### src/rtl/cga_pkg.sv
// Shared types, constants and the 5153 default-palette generator for the CGA palette mapper.
package cga_pkg;

    typedef struct packed {
        logic i;
        logic r;
        logic g;
        logic b;
    } rgbi_t;

    typedef enum logic {
        IDLE = 1'b0,
        LOAD = 1'b1
    } load_state_t;

    localparam logic [3:0] IDX_BROWN = 4'd6;
    localparam int         PAL_DEPTH = 16;
    localparam int         CH_W_MAX  = 8;

    // Each channel is {c,i} repeated from the MSB down; odd widths simply lose the last i bit.
    function automatic logic [3*CH_W_MAX-1:0] cga_default(
        input logic [3:0] idx,
        input int         ch_w,
        input logic       brown_fix
    );
        rgbi_t      px;
        logic [1:0] v_r;
        logic [1:0] v_g;
        logic [1:0] v_b;
        logic [7:0] c_r;
        logic [7:0] c_g;
        logic [7:0] c_b;
        px  = rgbi_t'(idx);
        v_r = {px.r, px.i};
        v_g = {px.g, px.i};
        v_b = {px.b, px.i};
        if (brown_fix && (idx == IDX_BROWN)) begin
            v_g = 2'b01;
        end
        c_r = '0;
        c_g = '0;
        c_b = '0;
        for (int j = 0; j < CH_W_MAX; j++) begin
            if (j < ch_w) begin
                c_r = {c_r[6:0], v_r[~j[0]]};
                c_g = {c_g[6:0], v_g[~j[0]]};
                c_b = {c_b[6:0], v_b[~j[0]]};
            end
        end
        return ({16'd0, c_r} << (2 * ch_w)) | ({16'd0, c_g} << ch_w) | {16'd0, c_b};
    endfunction

endpackage

### src/rtl/cga_pal_regfile.sv
// 16-entry palette storage with one write port and registered read port(s).
// Optional second read port when CGA_PAL_READBACK_EN is defined.
module cga_pal_regfile
    import cga_pkg::*;
#(
    parameter int CH_W = 2
) (
    input  logic              clk,
    input  logic              rst,
    input  logic              we,
    input  logic [3:0]        waddr,
    input  logic [3*CH_W-1:0] wdata,
    input  logic [3:0]        raddr,
    input  logic              rd_clr,
    output logic [3*CH_W-1:0] rdata
`ifdef CGA_PAL_READBACK_EN
    ,
    input  logic [3:0]        rd2_addr,
    output logic [3*CH_W-1:0] rd2_data
`endif
);

    logic [3*CH_W-1:0] r_mem [PAL_DEPTH];
    logic [3*CH_W-1:0] r_rdata;

    always_ff @(posedge clk) begin
        if (we) begin
            r_mem[waddr] <= wdata;
        end
    end

    // Reads sample the array before this edge's write lands, so a same-index collision sees old data.
    always_ff @(posedge clk) begin
        if (rst || rd_clr) begin
            r_rdata <= '0;
        end else begin
            r_rdata <= r_mem[raddr];
        end
    end

    assign rdata = r_rdata;

`ifdef CGA_PAL_READBACK_EN
    logic [3*CH_W-1:0] r_rd2_data;

    always_ff @(posedge clk) begin
        if (rst) begin
            r_rd2_data <= '0;
        end else begin
            r_rd2_data <= r_mem[rd2_addr];
        end
    end

    assign rd2_data = r_rd2_data;
`endif

endmodule

### src/rtl/cga_palette_mapper.sv
// RGBI-to-RGB palette stage: 2-cycle pixel pipeline, default-load FSM, host write port.
// Defining CGA_PAL_READBACK_EN adds the rd_addr/rd_data palette readback port.
//
// state | meaning
// IDLE  | palette live, host writes accepted
// LOAD  | writing default entry load_ptr each cycle, outputs blanked
module cga_palette_mapper
    import cga_pkg::*;
#(
    parameter int CH_W      = 2,
    parameter int BROWN_FIX = 1
) (
    input  logic              clk,
    input  logic              rst,
    input  logic              pix_valid,
    input  logic [3:0]        pix_rgbi,
    input  logic              blank_in,
    input  logic              hs_in,
    input  logic              vs_in,
    output logic [CH_W-1:0]   r_out,
    output logic [CH_W-1:0]   g_out,
    output logic [CH_W-1:0]   b_out,
    output logic              out_valid,
    output logic              hs_out,
    output logic              vs_out,
    input  logic              wr_valid,
    output logic              wr_ready,
    input  logic [3:0]        wr_addr,
    input  logic [3*CH_W-1:0] wr_data,
    input  logic              pal_reload,
    output logic              busy
`ifdef CGA_PAL_READBACK_EN
    ,
    input  logic [3:0]        rd_addr,
    output logic [3*CH_W-1:0] rd_data
`endif
);

    localparam logic [3:0] LAST_PTR = 4'(PAL_DEPTH - 1);

    load_state_t r_state;
    load_state_t w_state_nxt;
    logic [3:0]  r_load_ptr;
    logic [3:0]  w_ptr_nxt;

    rgbi_t r_s1_idx;
    logic  r_s1_valid;
    logic  r_s1_blank;
    logic  r_s1_hs;
    logic  r_s1_vs;
    logic  r_s2_valid;
    logic  r_s2_hs;
    logic  r_s2_vs;

    logic              w_we;
    logic [3:0]        w_waddr;
    logic [3*CH_W-1:0] w_wdata;
    logic [3*CH_W-1:0] w_def;
    logic [3*CH_W-1:0] w_rd;
    logic              w_rd_clr;

    always_ff @(posedge clk) begin
        if (rst) begin
            r_state    <= LOAD;
            r_load_ptr <= '0;
        end else begin
            r_state    <= w_state_nxt;
            r_load_ptr <= w_ptr_nxt;
        end
    end

    always_comb begin
        w_state_nxt = r_state;
        w_ptr_nxt   = r_load_ptr;
        case (r_state)
            IDLE: begin
                if (pal_reload) begin
                    w_state_nxt = LOAD;
                    w_ptr_nxt   = '0;
                end
            end
            LOAD: begin
                if (pal_reload) begin
                    w_ptr_nxt = '0;
                end else begin
                    w_ptr_nxt = r_load_ptr + 4'd1;
                    if (r_load_ptr == LAST_PTR) begin
                        w_state_nxt = IDLE;
                    end
                end
            end
            default: begin
                w_state_nxt = LOAD;
                w_ptr_nxt   = '0;
            end
        endcase
    end

    assign busy     = (r_state == LOAD);
    assign wr_ready = (r_state == IDLE);

    assign w_def   = (3*CH_W)'(cga_default(r_load_ptr, CH_W, (BROWN_FIX != 0)));
    assign w_we    = busy | (wr_valid & wr_ready);
    assign w_waddr = busy ? r_load_ptr : wr_addr;
    assign w_wdata = busy ? w_def : wr_data;

    // Blanking keys off the next state so the colour outputs drop in the same cycle busy rises.
    assign w_rd_clr = r_s1_blank | (w_state_nxt == LOAD);

    always_ff @(posedge clk) begin
        if (rst) begin
            r_s1_idx   <= '0;
            r_s1_valid <= 1'b0;
            r_s1_blank <= 1'b0;
            r_s1_hs    <= 1'b0;
            r_s1_vs    <= 1'b0;
            r_s2_valid <= 1'b0;
            r_s2_hs    <= 1'b0;
            r_s2_vs    <= 1'b0;
        end else begin
            r_s1_idx   <= rgbi_t'(pix_rgbi);
            r_s1_valid <= pix_valid;
            r_s1_blank <= blank_in;
            r_s1_hs    <= hs_in;
            r_s1_vs    <= vs_in;
            r_s2_valid <= r_s1_valid;
            r_s2_hs    <= r_s1_hs;
            r_s2_vs    <= r_s1_vs;
        end
    end

    cga_pal_regfile #(
        .CH_W (CH_W)
    ) u_regfile (
        .clk      (clk),
        .rst      (rst),
        .we       (w_we),
        .waddr    (w_waddr),
        .wdata    (w_wdata),
        .raddr    (r_s1_idx),
        .rd_clr   (w_rd_clr),
        .rdata    (w_rd)
`ifdef CGA_PAL_READBACK_EN
        ,
        .rd2_addr (rd_addr),
        .rd2_data (rd_data)
`endif
    );

    assign r_out     = w_rd[3*CH_W-1:2*CH_W];
    assign g_out     = w_rd[2*CH_W-1:CH_W];
    assign b_out     = w_rd[CH_W-1:0];
    assign out_valid = r_s2_valid;
    assign hs_out    = r_s2_hs;
    assign vs_out    = r_s2_vs;

endmodule

### config.mk
export PLATFORM = ihp-sg13g2
export DESIGN_NAME = cga_palette_mapper
export DESIGN_NICKNAME = d
export VERILOG_FILES = /design/src/rtl/cga_pkg.sv /design/src/rtl/cga_pal_regfile.sv /design/src/rtl/cga_palette_mapper.sv
export SDC_FILE = /design/constraint.sdc
export NUM_CORES = 1
export LEC_CHECK = 0
export ABC_CLOCK_PERIOD_IN_PS = 1700
export BUFFER_PORTS_ARGS = -buffer_cell sg13g2_buf_4
export CAP_MARGIN = 20
export CORE_ASPECT_RATIO = 0.5
export CORE_UTILIZATION = 60
export DETAILED_ROUTE_END_ITERATION = 8
export PLACE_DENSITY_LB_ADDON = 0.1
export REMOVE_ABC_BUFFERS = 1
export SYNTH_ARGS = -nofsm -noshare
export SYNTH_HDL_FRONTEND = slang
export SYNTH_HIERARCHICAL = 1
export SYNTH_SLANG_ARGS = --single-unit
### constraint.sdc
create_clock -name clk -period 1.7 [get_ports clk]
set_clock_uncertainty 0.1 [all_clocks]
set_input_delay 0.17 -clock clk [delete_from_list [all_inputs] [get_ports clk]]
set_output_delay 0.17 -clock clk [all_outputs]
set_load 0.01 [all_outputs]
==> flow_summary.yaml, run 1 <==
die:
  fp.dieW_um: 218
  floorplan.initialDensity_pct: 63.4
  die_h_um: 127
  coreArea_um2: 15900
  num_io_pins: 33
  dieArea_um2: 27600
  rows: 23
  tap_cells: 0
placement:
  io_buffers: 32
  dp.cells: 603
  hpwl_mm: 13.3
  routabilityCongestion: 0.556
cells_and_area:
  area_growth_syn_to_layout_pct: 31.6
  n_antenna_cell: 0
  instances_no_fill: 678
  layout.nets: 692
  drive_gt1_share_pct: 16.8
  layout_common_cells: "dfrbpq_1 (118), tiehi (118), mux2_1 (98), nand2b_1 (40), buf_8 (37)"
run:
  maxCapViolCount: 0
setup_path:
  cp.buffers_inverters: 1
  worstPathMaxFanout: 6
  endpoint_kind: "flop"
  slowest_stage: "o21ai_1"
  crit_family: "simple AND/OR/NAND/NOR gates"
  crit_required_ps: 1840
  arrival_ps: 1790
  startpoint: "busy$_SDFF_PP1_"
  crit_chain: "buf_2 > o21ai_1 > nand2_2 > nor2_2 > mux2_1"
  worstSetupStartpointType: "flop"
  slowest_delay_ps: 370
  path_class: "reg2reg"
  timing.rr.start: "busy$_SDFF_PP1_"
clocking:
  cts_tree: "built"
  h-tree-depth: 5
  cts_sinks: 118
  cts_buffers: 49
  clock_latency_ps: 370
  path_clk_slew_ps: 20
  clockBufferDepth: 3
  root_buffer: "buf_8"
  cts_resized: 0
timing:
  fin_crit_sh_pct: 96.8
  worst_pin_slew_ps: 503
  hold_ws_ps: 119
  slew-limit-headroom_pct: 80.0
  period_needed_ps: 1650
  setup_viol: 0
  final_hold_viol_count: 0
  maxSlewViolCount: 0
  setup-tns-final_ps: 0
  max_freq_mhz: 608
  drv_fanout: 1
detailed_routing:
  first_iter_violations: 154
  drc: 0
  post_drt_wl_per_cell_um: 27.8
  totalWireLength_mm: 18.9
  vias_per_cell: 5.60
  dr_wl_metal3_mm: 9.21
  top_layer: "Metal5"
  ant_nets: 0
  dr_total_vias: 3795
  drt-metal2-wl_mm: 9.35
  dr_wl_metal4_um: 319
  drt_pass1_iterations: 4
power:
  p_per_area_nw_per_um2: 607
  leakagePower_nw: 281
  vdd_drop_max_mv: 4.50
  total_power_mw: 8.03
yosys:
  yosysSeqAreaShare_pct: 57.5
  synth_cells: 445
  synth_warnings: 4
  avgSynthCellArea_um2: 22.6
  synth.distinct_cells: 29
  synth_seq_cells: 118
  synth.cell_area_um2: 10100
global_routing:
  grt_overflow: 0
  grt_pass1_vias: 4140
  antenna_found_initial: 0
  grt_usage_pct: 9.52
  grt_max_degree: 17
  grt_pass1_wl_mm: 29.0
worst_hold_path:
  worstHoldPathType: "in2reg"
  min_from: "wr_data[1]"
status:
  violations: "fanout limit"
  status: "finished with violations"
-- worst min-delay path, stage by stage --
cell     delay (ps)
buf_4            60
inv_1            40
o21ai_1         140
mux2_1          140
-- cell usage after synthesis --
| cell type | n | share of area [%] |
|---|---|---|
| dfrbpq_1 | 118 | 58 |
| mux2_1 | 98 | 18 |
| nand2b_1 | 40 | 3.6 |
| o21ai_1 | 36 | 3.2 |
| nand2_1 | 20 | 1.4 |
| buf_1 | 13 | 0.94 |
| buf_2 | 13 | 1.2 |
| nand3_1 | 13 | 1.2 |
| nor2b_1 | 13 | 1.2 |
| mux4_1 | 12 | 4.5 |
| nor2_2 | 12 | 1.3 |
| inv_1 | 9 | 0.49 |
| nand4_1 | 9 | 0.97 |
| nor2_1 | 5 | 0.36 |
| and2_1 | 4 | 0.36 |
| buf_4 | 4 | 0.58 |
| nor3_2 | 4 | 0.65 |
| nand2b_2 | 3 | 0.43 |
| xnor2_1 | 3 | 0.43 |
| buf_8 | 2 | 0.47 |
| nand2_2 | 2 | 0.22 |
| nand3b_1 | 2 | 0.25 |
| nor3_1 | 2 | 0.18 |
| or2_1 | 2 | 0.18 |
| tiehi | 2 | 0.14 |
| a21oi_1 | 1 | 0.090 |
| a22oi_1 | 1 | 0.11 |
| nor2b_2 | 1 | 0.13 |
| xor2_1 | 1 | 0.14 |
-- registers in the layout (all words and copies together) (netlist names) --
signal and flops:
r_s1_blank 1, hs_out 1, r_load_ptr 4, r_s1_vs 1
r_s1_hs 1, u_regfile/r_mem 96, vs_out 1, out_valid 1
r_s1_idx 4, u_regfile/rdata 6, r_s1_valid 1, busy 1
-- power breakdown --
part           internal [mW]  switching, mW
registers               3.82         0.0237
logic                  0.150          0.133
clock network           2.80           1.11
-- stage by stage --
step	cell area (um2)	util (%)	worst slack [ps]
2_1_floorplan	10600	-	-6.55
3_3_place_gp	11400	71.9	113
3_5_place_dp	11400	71.9	112
4_1_cts	13200	83.1	99.2
5_1_grt	13200	83.4	-29.1
6_report	13200	83.4	54.5
-- cell families after synthesis --
group                     after synthesis  share of synthesized area [%]
other                                   2                          0.144
DFF                                   118                           57.5
buffers and inverters                  41                           3.65
muxes                                 110                           22.2
xor gates and xnor gates                4                          0.578
and+or+nand+nor                       132                           12.4
AOI/OAI and AO/OA                      38                           3.45
-- worst paths after layout --
kind | to | slack (ps) | depth (start not counted)
worst min-delay path | u_regfile/r_mem[2][1]$_DFFE_PP_ | 120 | 4
worst max register to register | u_regfile/r_mem[15][1]$_DFFE_PP_ | 50 | 5
worst min register to register | hs_out$_SDFF_PP0_ | 160 | 1
worst max-delay path | u_regfile/r_mem[15][1]$_DFFE_PP_ | 50 | 5
-- area by class of cell --
class	count	area (um2)
Clock buffer	49	1500
Inverter	9	49.0
Clock inverter	10	54.4
Sequential cell	118	5780
Timing Repair Buffer	90	1100
Tie cell	118	856
Multi-Input combinational cell	284	3890
Fill cell	524	2630
-- metal layers --
metal   vias up  track usage [%]
Metal1     1989                -
Metal4        4                0
Metal2     1739             22.2
Metal5        -                0
Metal3       63             16.5
-- repair_timing --
action,in CTS,in global routing
endpoints found under the hold margin,14,0
setup buffers,0,2
hold buffers,14,0
setup endpoints to repair,0,17
Note: power is estimated with default switching activity, not from simulation.
==> run 2: changes to the inputs <==
--- a/config.mk
+++ b/config.mk
@@ -8,11 +8,13 @@
 export ABC_CLOCK_PERIOD_IN_PS = 1700
 export BUFFER_PORTS_ARGS = -buffer_cell sg13g2_buf_4
 export CAP_MARGIN = 20
-export CORE_ASPECT_RATIO = 0.5
+export CORE_ASPECT_RATIO = 0.6
 export CORE_UTILIZATION = 60
 export DETAILED_ROUTE_END_ITERATION = 8
+export MAX_ROUTING_LAYER = Metal4
 export PLACE_DENSITY_LB_ADDON = 0.1
 export REMOVE_ABC_BUFFERS = 1
+export SKIP_CTS_REPAIR_TIMING = 1
 export SYNTH_ARGS = -nofsm -noshare
 export SYNTH_HDL_FRONTEND = slang
 export SYNTH_HIERARCHICAL = 1
==> run 2 against run 1 <==
Effect of this change:
- the run still ends with fanout limit unresolved
- routed wire length shrank 0.53%
- sequential share of layout area down 0.74 points
- clock power hardly changed
- via count shrank 0.53%
- combinational power up 4%
- count of clock-buffer cells in the layout unchanged
- cell count increased by 0.88%
- hold slack got worse by 46 ps
- core utilization down 1.2 points
- non-clock buffer count up 6
- register-to-register slack about the same
- maximum frequency increased by 0.12%
- largest cell class unchanged
==> flow_summary.yaml, run 2 (synthesis results as in run 1) <==
power:
  leakagePower_nw: 307
  p_comb_share_pct: 3.6
  p_clk_share_pct: 48.5
  sequentialPowerShare_pct: 47.8
  sw_frac_of_total_pct: 15.7
  switchingPower_mw: 1.26
  p_per_area_nw_per_um2: 597
  internal-power_mw: 6.77
  total_power_mw: 8.03
  vdd_drop_max_mv: 7.32
detailed_routing:
  ant_nets: 0
  first_iter_violations: 196
  totalWireLength_mm: 18.8
  dr_total_vias: 3775
  post_drt_wl_per_cell_um: 27.5
  drc: 0
  drt_pass1_iterations: 4
  vias_per_cell: 5.52
die:
  num_io_pins: 33
  die_h_um: 135
  fp.dieW_um: 202
  dieArea_um2: 27300
  coreArea_um2: 16400
  floorplan.initialDensity_pct: 61.4
  rows: 26
  tap_cells: 0
cells_and_area:
  largest_reg_flops: 96
  n_antenna_cell: 0
  max_flop_register: "u_regfile/r_mem"
  area_growth_syn_to_layout_pct: 33.9
  layout_common_cells: "dfrbpq_1 (118), tiehi (118), mux2_1 (98), buf_8 (48), nand2b_1 (40)"
  instances_no_fill: 684
  layout.nets: 698
  drive_gt1_share_pct: 18.1
clocking:
  root_buffer: "buf_8"
  clockBufferDepth: 3
  path_clk_slew_ps: 30
  cts_tree: "built"
  cts_buffers: 49
  h-tree-depth: 5
  clock_latency_ps: 360
  cts_sinks: 118
timing:
  fin_crit_sh_pct: 96.7
  maxSlewViolCount: 0
  setup-tns-final_ps: 0
  slew-limit-headroom_pct: 81.2
  drv_fanout: 1
  final_hold_viol_count: 0
  worst_pin_slew_ps: 471
  setup_viol: 0
  period_needed_ps: 1640
  max_freq_mhz: 608
global_routing:
  grt_usage_pct: 13.2
  grt_pass1_wl_mm: 28.4
  grt_max_degree: 17
  grt_overflow: 0
  grt_pass1_vias: 4103
  antenna_found_initial: 0
setup_path:
  worstPathMaxFanout: 8
  crit_required_ps: 1840
  worstSetupStartpointType: "flop"
  arrival_ps: 1780
  endpoint_kind: "flop"
  path_class: "reg2reg"
worst_hold_path:
  worstHoldPathType: "in2reg"
status:
  status: "finished with violations"
  violations: "fanout limit"
placement:
  routabilityCongestion: 0.570
  dp.cells: 600
  hpwl_mm: 13.5
  io_buffers: 32
run:
  maxCapViolCount: 0
-- run 2: changes by cell type in the layout (fill, tap and decap cells not counted) --
| cell | delta |
|---|---|
| buf_8 | +11 |
| buf_2 | -2 |
| buf_1 | -4 |
| buf_4 | +1 |
-- run 2: layout make-up --
type	instances	area [um2]
timing repair buffer	96	1320
sequential	118	5780
tie	118	856
multi-input combinational	284	3890
inverter	9	49.0
clock buffer	49	1500
fill	543	2910
clock inverter	10	54.4
-- run 2: path summary, 6_finish.rpt --
path | from | to | slack (ps) | cells after the start
setup / recovery | busy$_SDFF_PP1_ | u_regfile/r_mem[4][0]$_DFFE_PP_ | 60 | 6
hold / removal | wr_data[2] | u_regfile/r_mem[1][2]$_DFFE_PP_ | 70 | 4
setup reg to reg | busy$_SDFF_PP1_ | u_regfile/r_mem[4][0]$_DFFE_PP_ | 60 | 6
hold reg to reg | r_s1_vs$_SDFF_PP0_ | vs_out$_SDFF_PP0_ | 160 | 1
-- run 2: worst max-delay path, cell delays in order, from the launching register on --
cell and delay, ps:
dfrbpq_1 220, buf_1 190, mux2_1 210, buf_1 180, nand2b_2 130, nor2_2 250
mux2_1 230
-- run 2: layer usage --
layer	routed length (um)	part of all wire, %	up-vias	GRT usage [%]
Metal2	9390	50	1710	22.2
Metal3	9100	48	61	16.1
Metal1	-	-	2004	-
Metal4	282	1.5	0	0.120
Metal5	0	0	-	-
-- run 2: per-stage QoR --
| step | hold slack [ps] | instance area, um2 | setup slack [ps] | util (%) |
|---|---|---|---|---|
| 2_1_floorplan | 123 | 10600 | -6.55 | - |
| 3_3_place_gp | 147 | 11400 | 177 | 69.7 |
| 3_5_place_dp | 152 | 11400 | 80.2 | 69.7 |
| 4_1_cts | -158 | 13000 | 66.0 | 79.2 |
| 5_1_grt | 62.0 | 13500 | -7.31 | 82.2 |
| 6_report | 73.7 | 13500 | 56.4 | 82.2 |
-- run 2: power by group through the flow --
stage	Combinational (mW)	Sequential (mW)	Clock, mW
4_1_cts	0.258	3.84	3.92
6_report	0.293	3.84	3.90
3_5_place_dp	0.257	3.87	0
3_3_place_gp	0.252	3.87	0
2_1_floorplan	0.160	3.87	0
5_1_grt	0.316	3.84	4.10
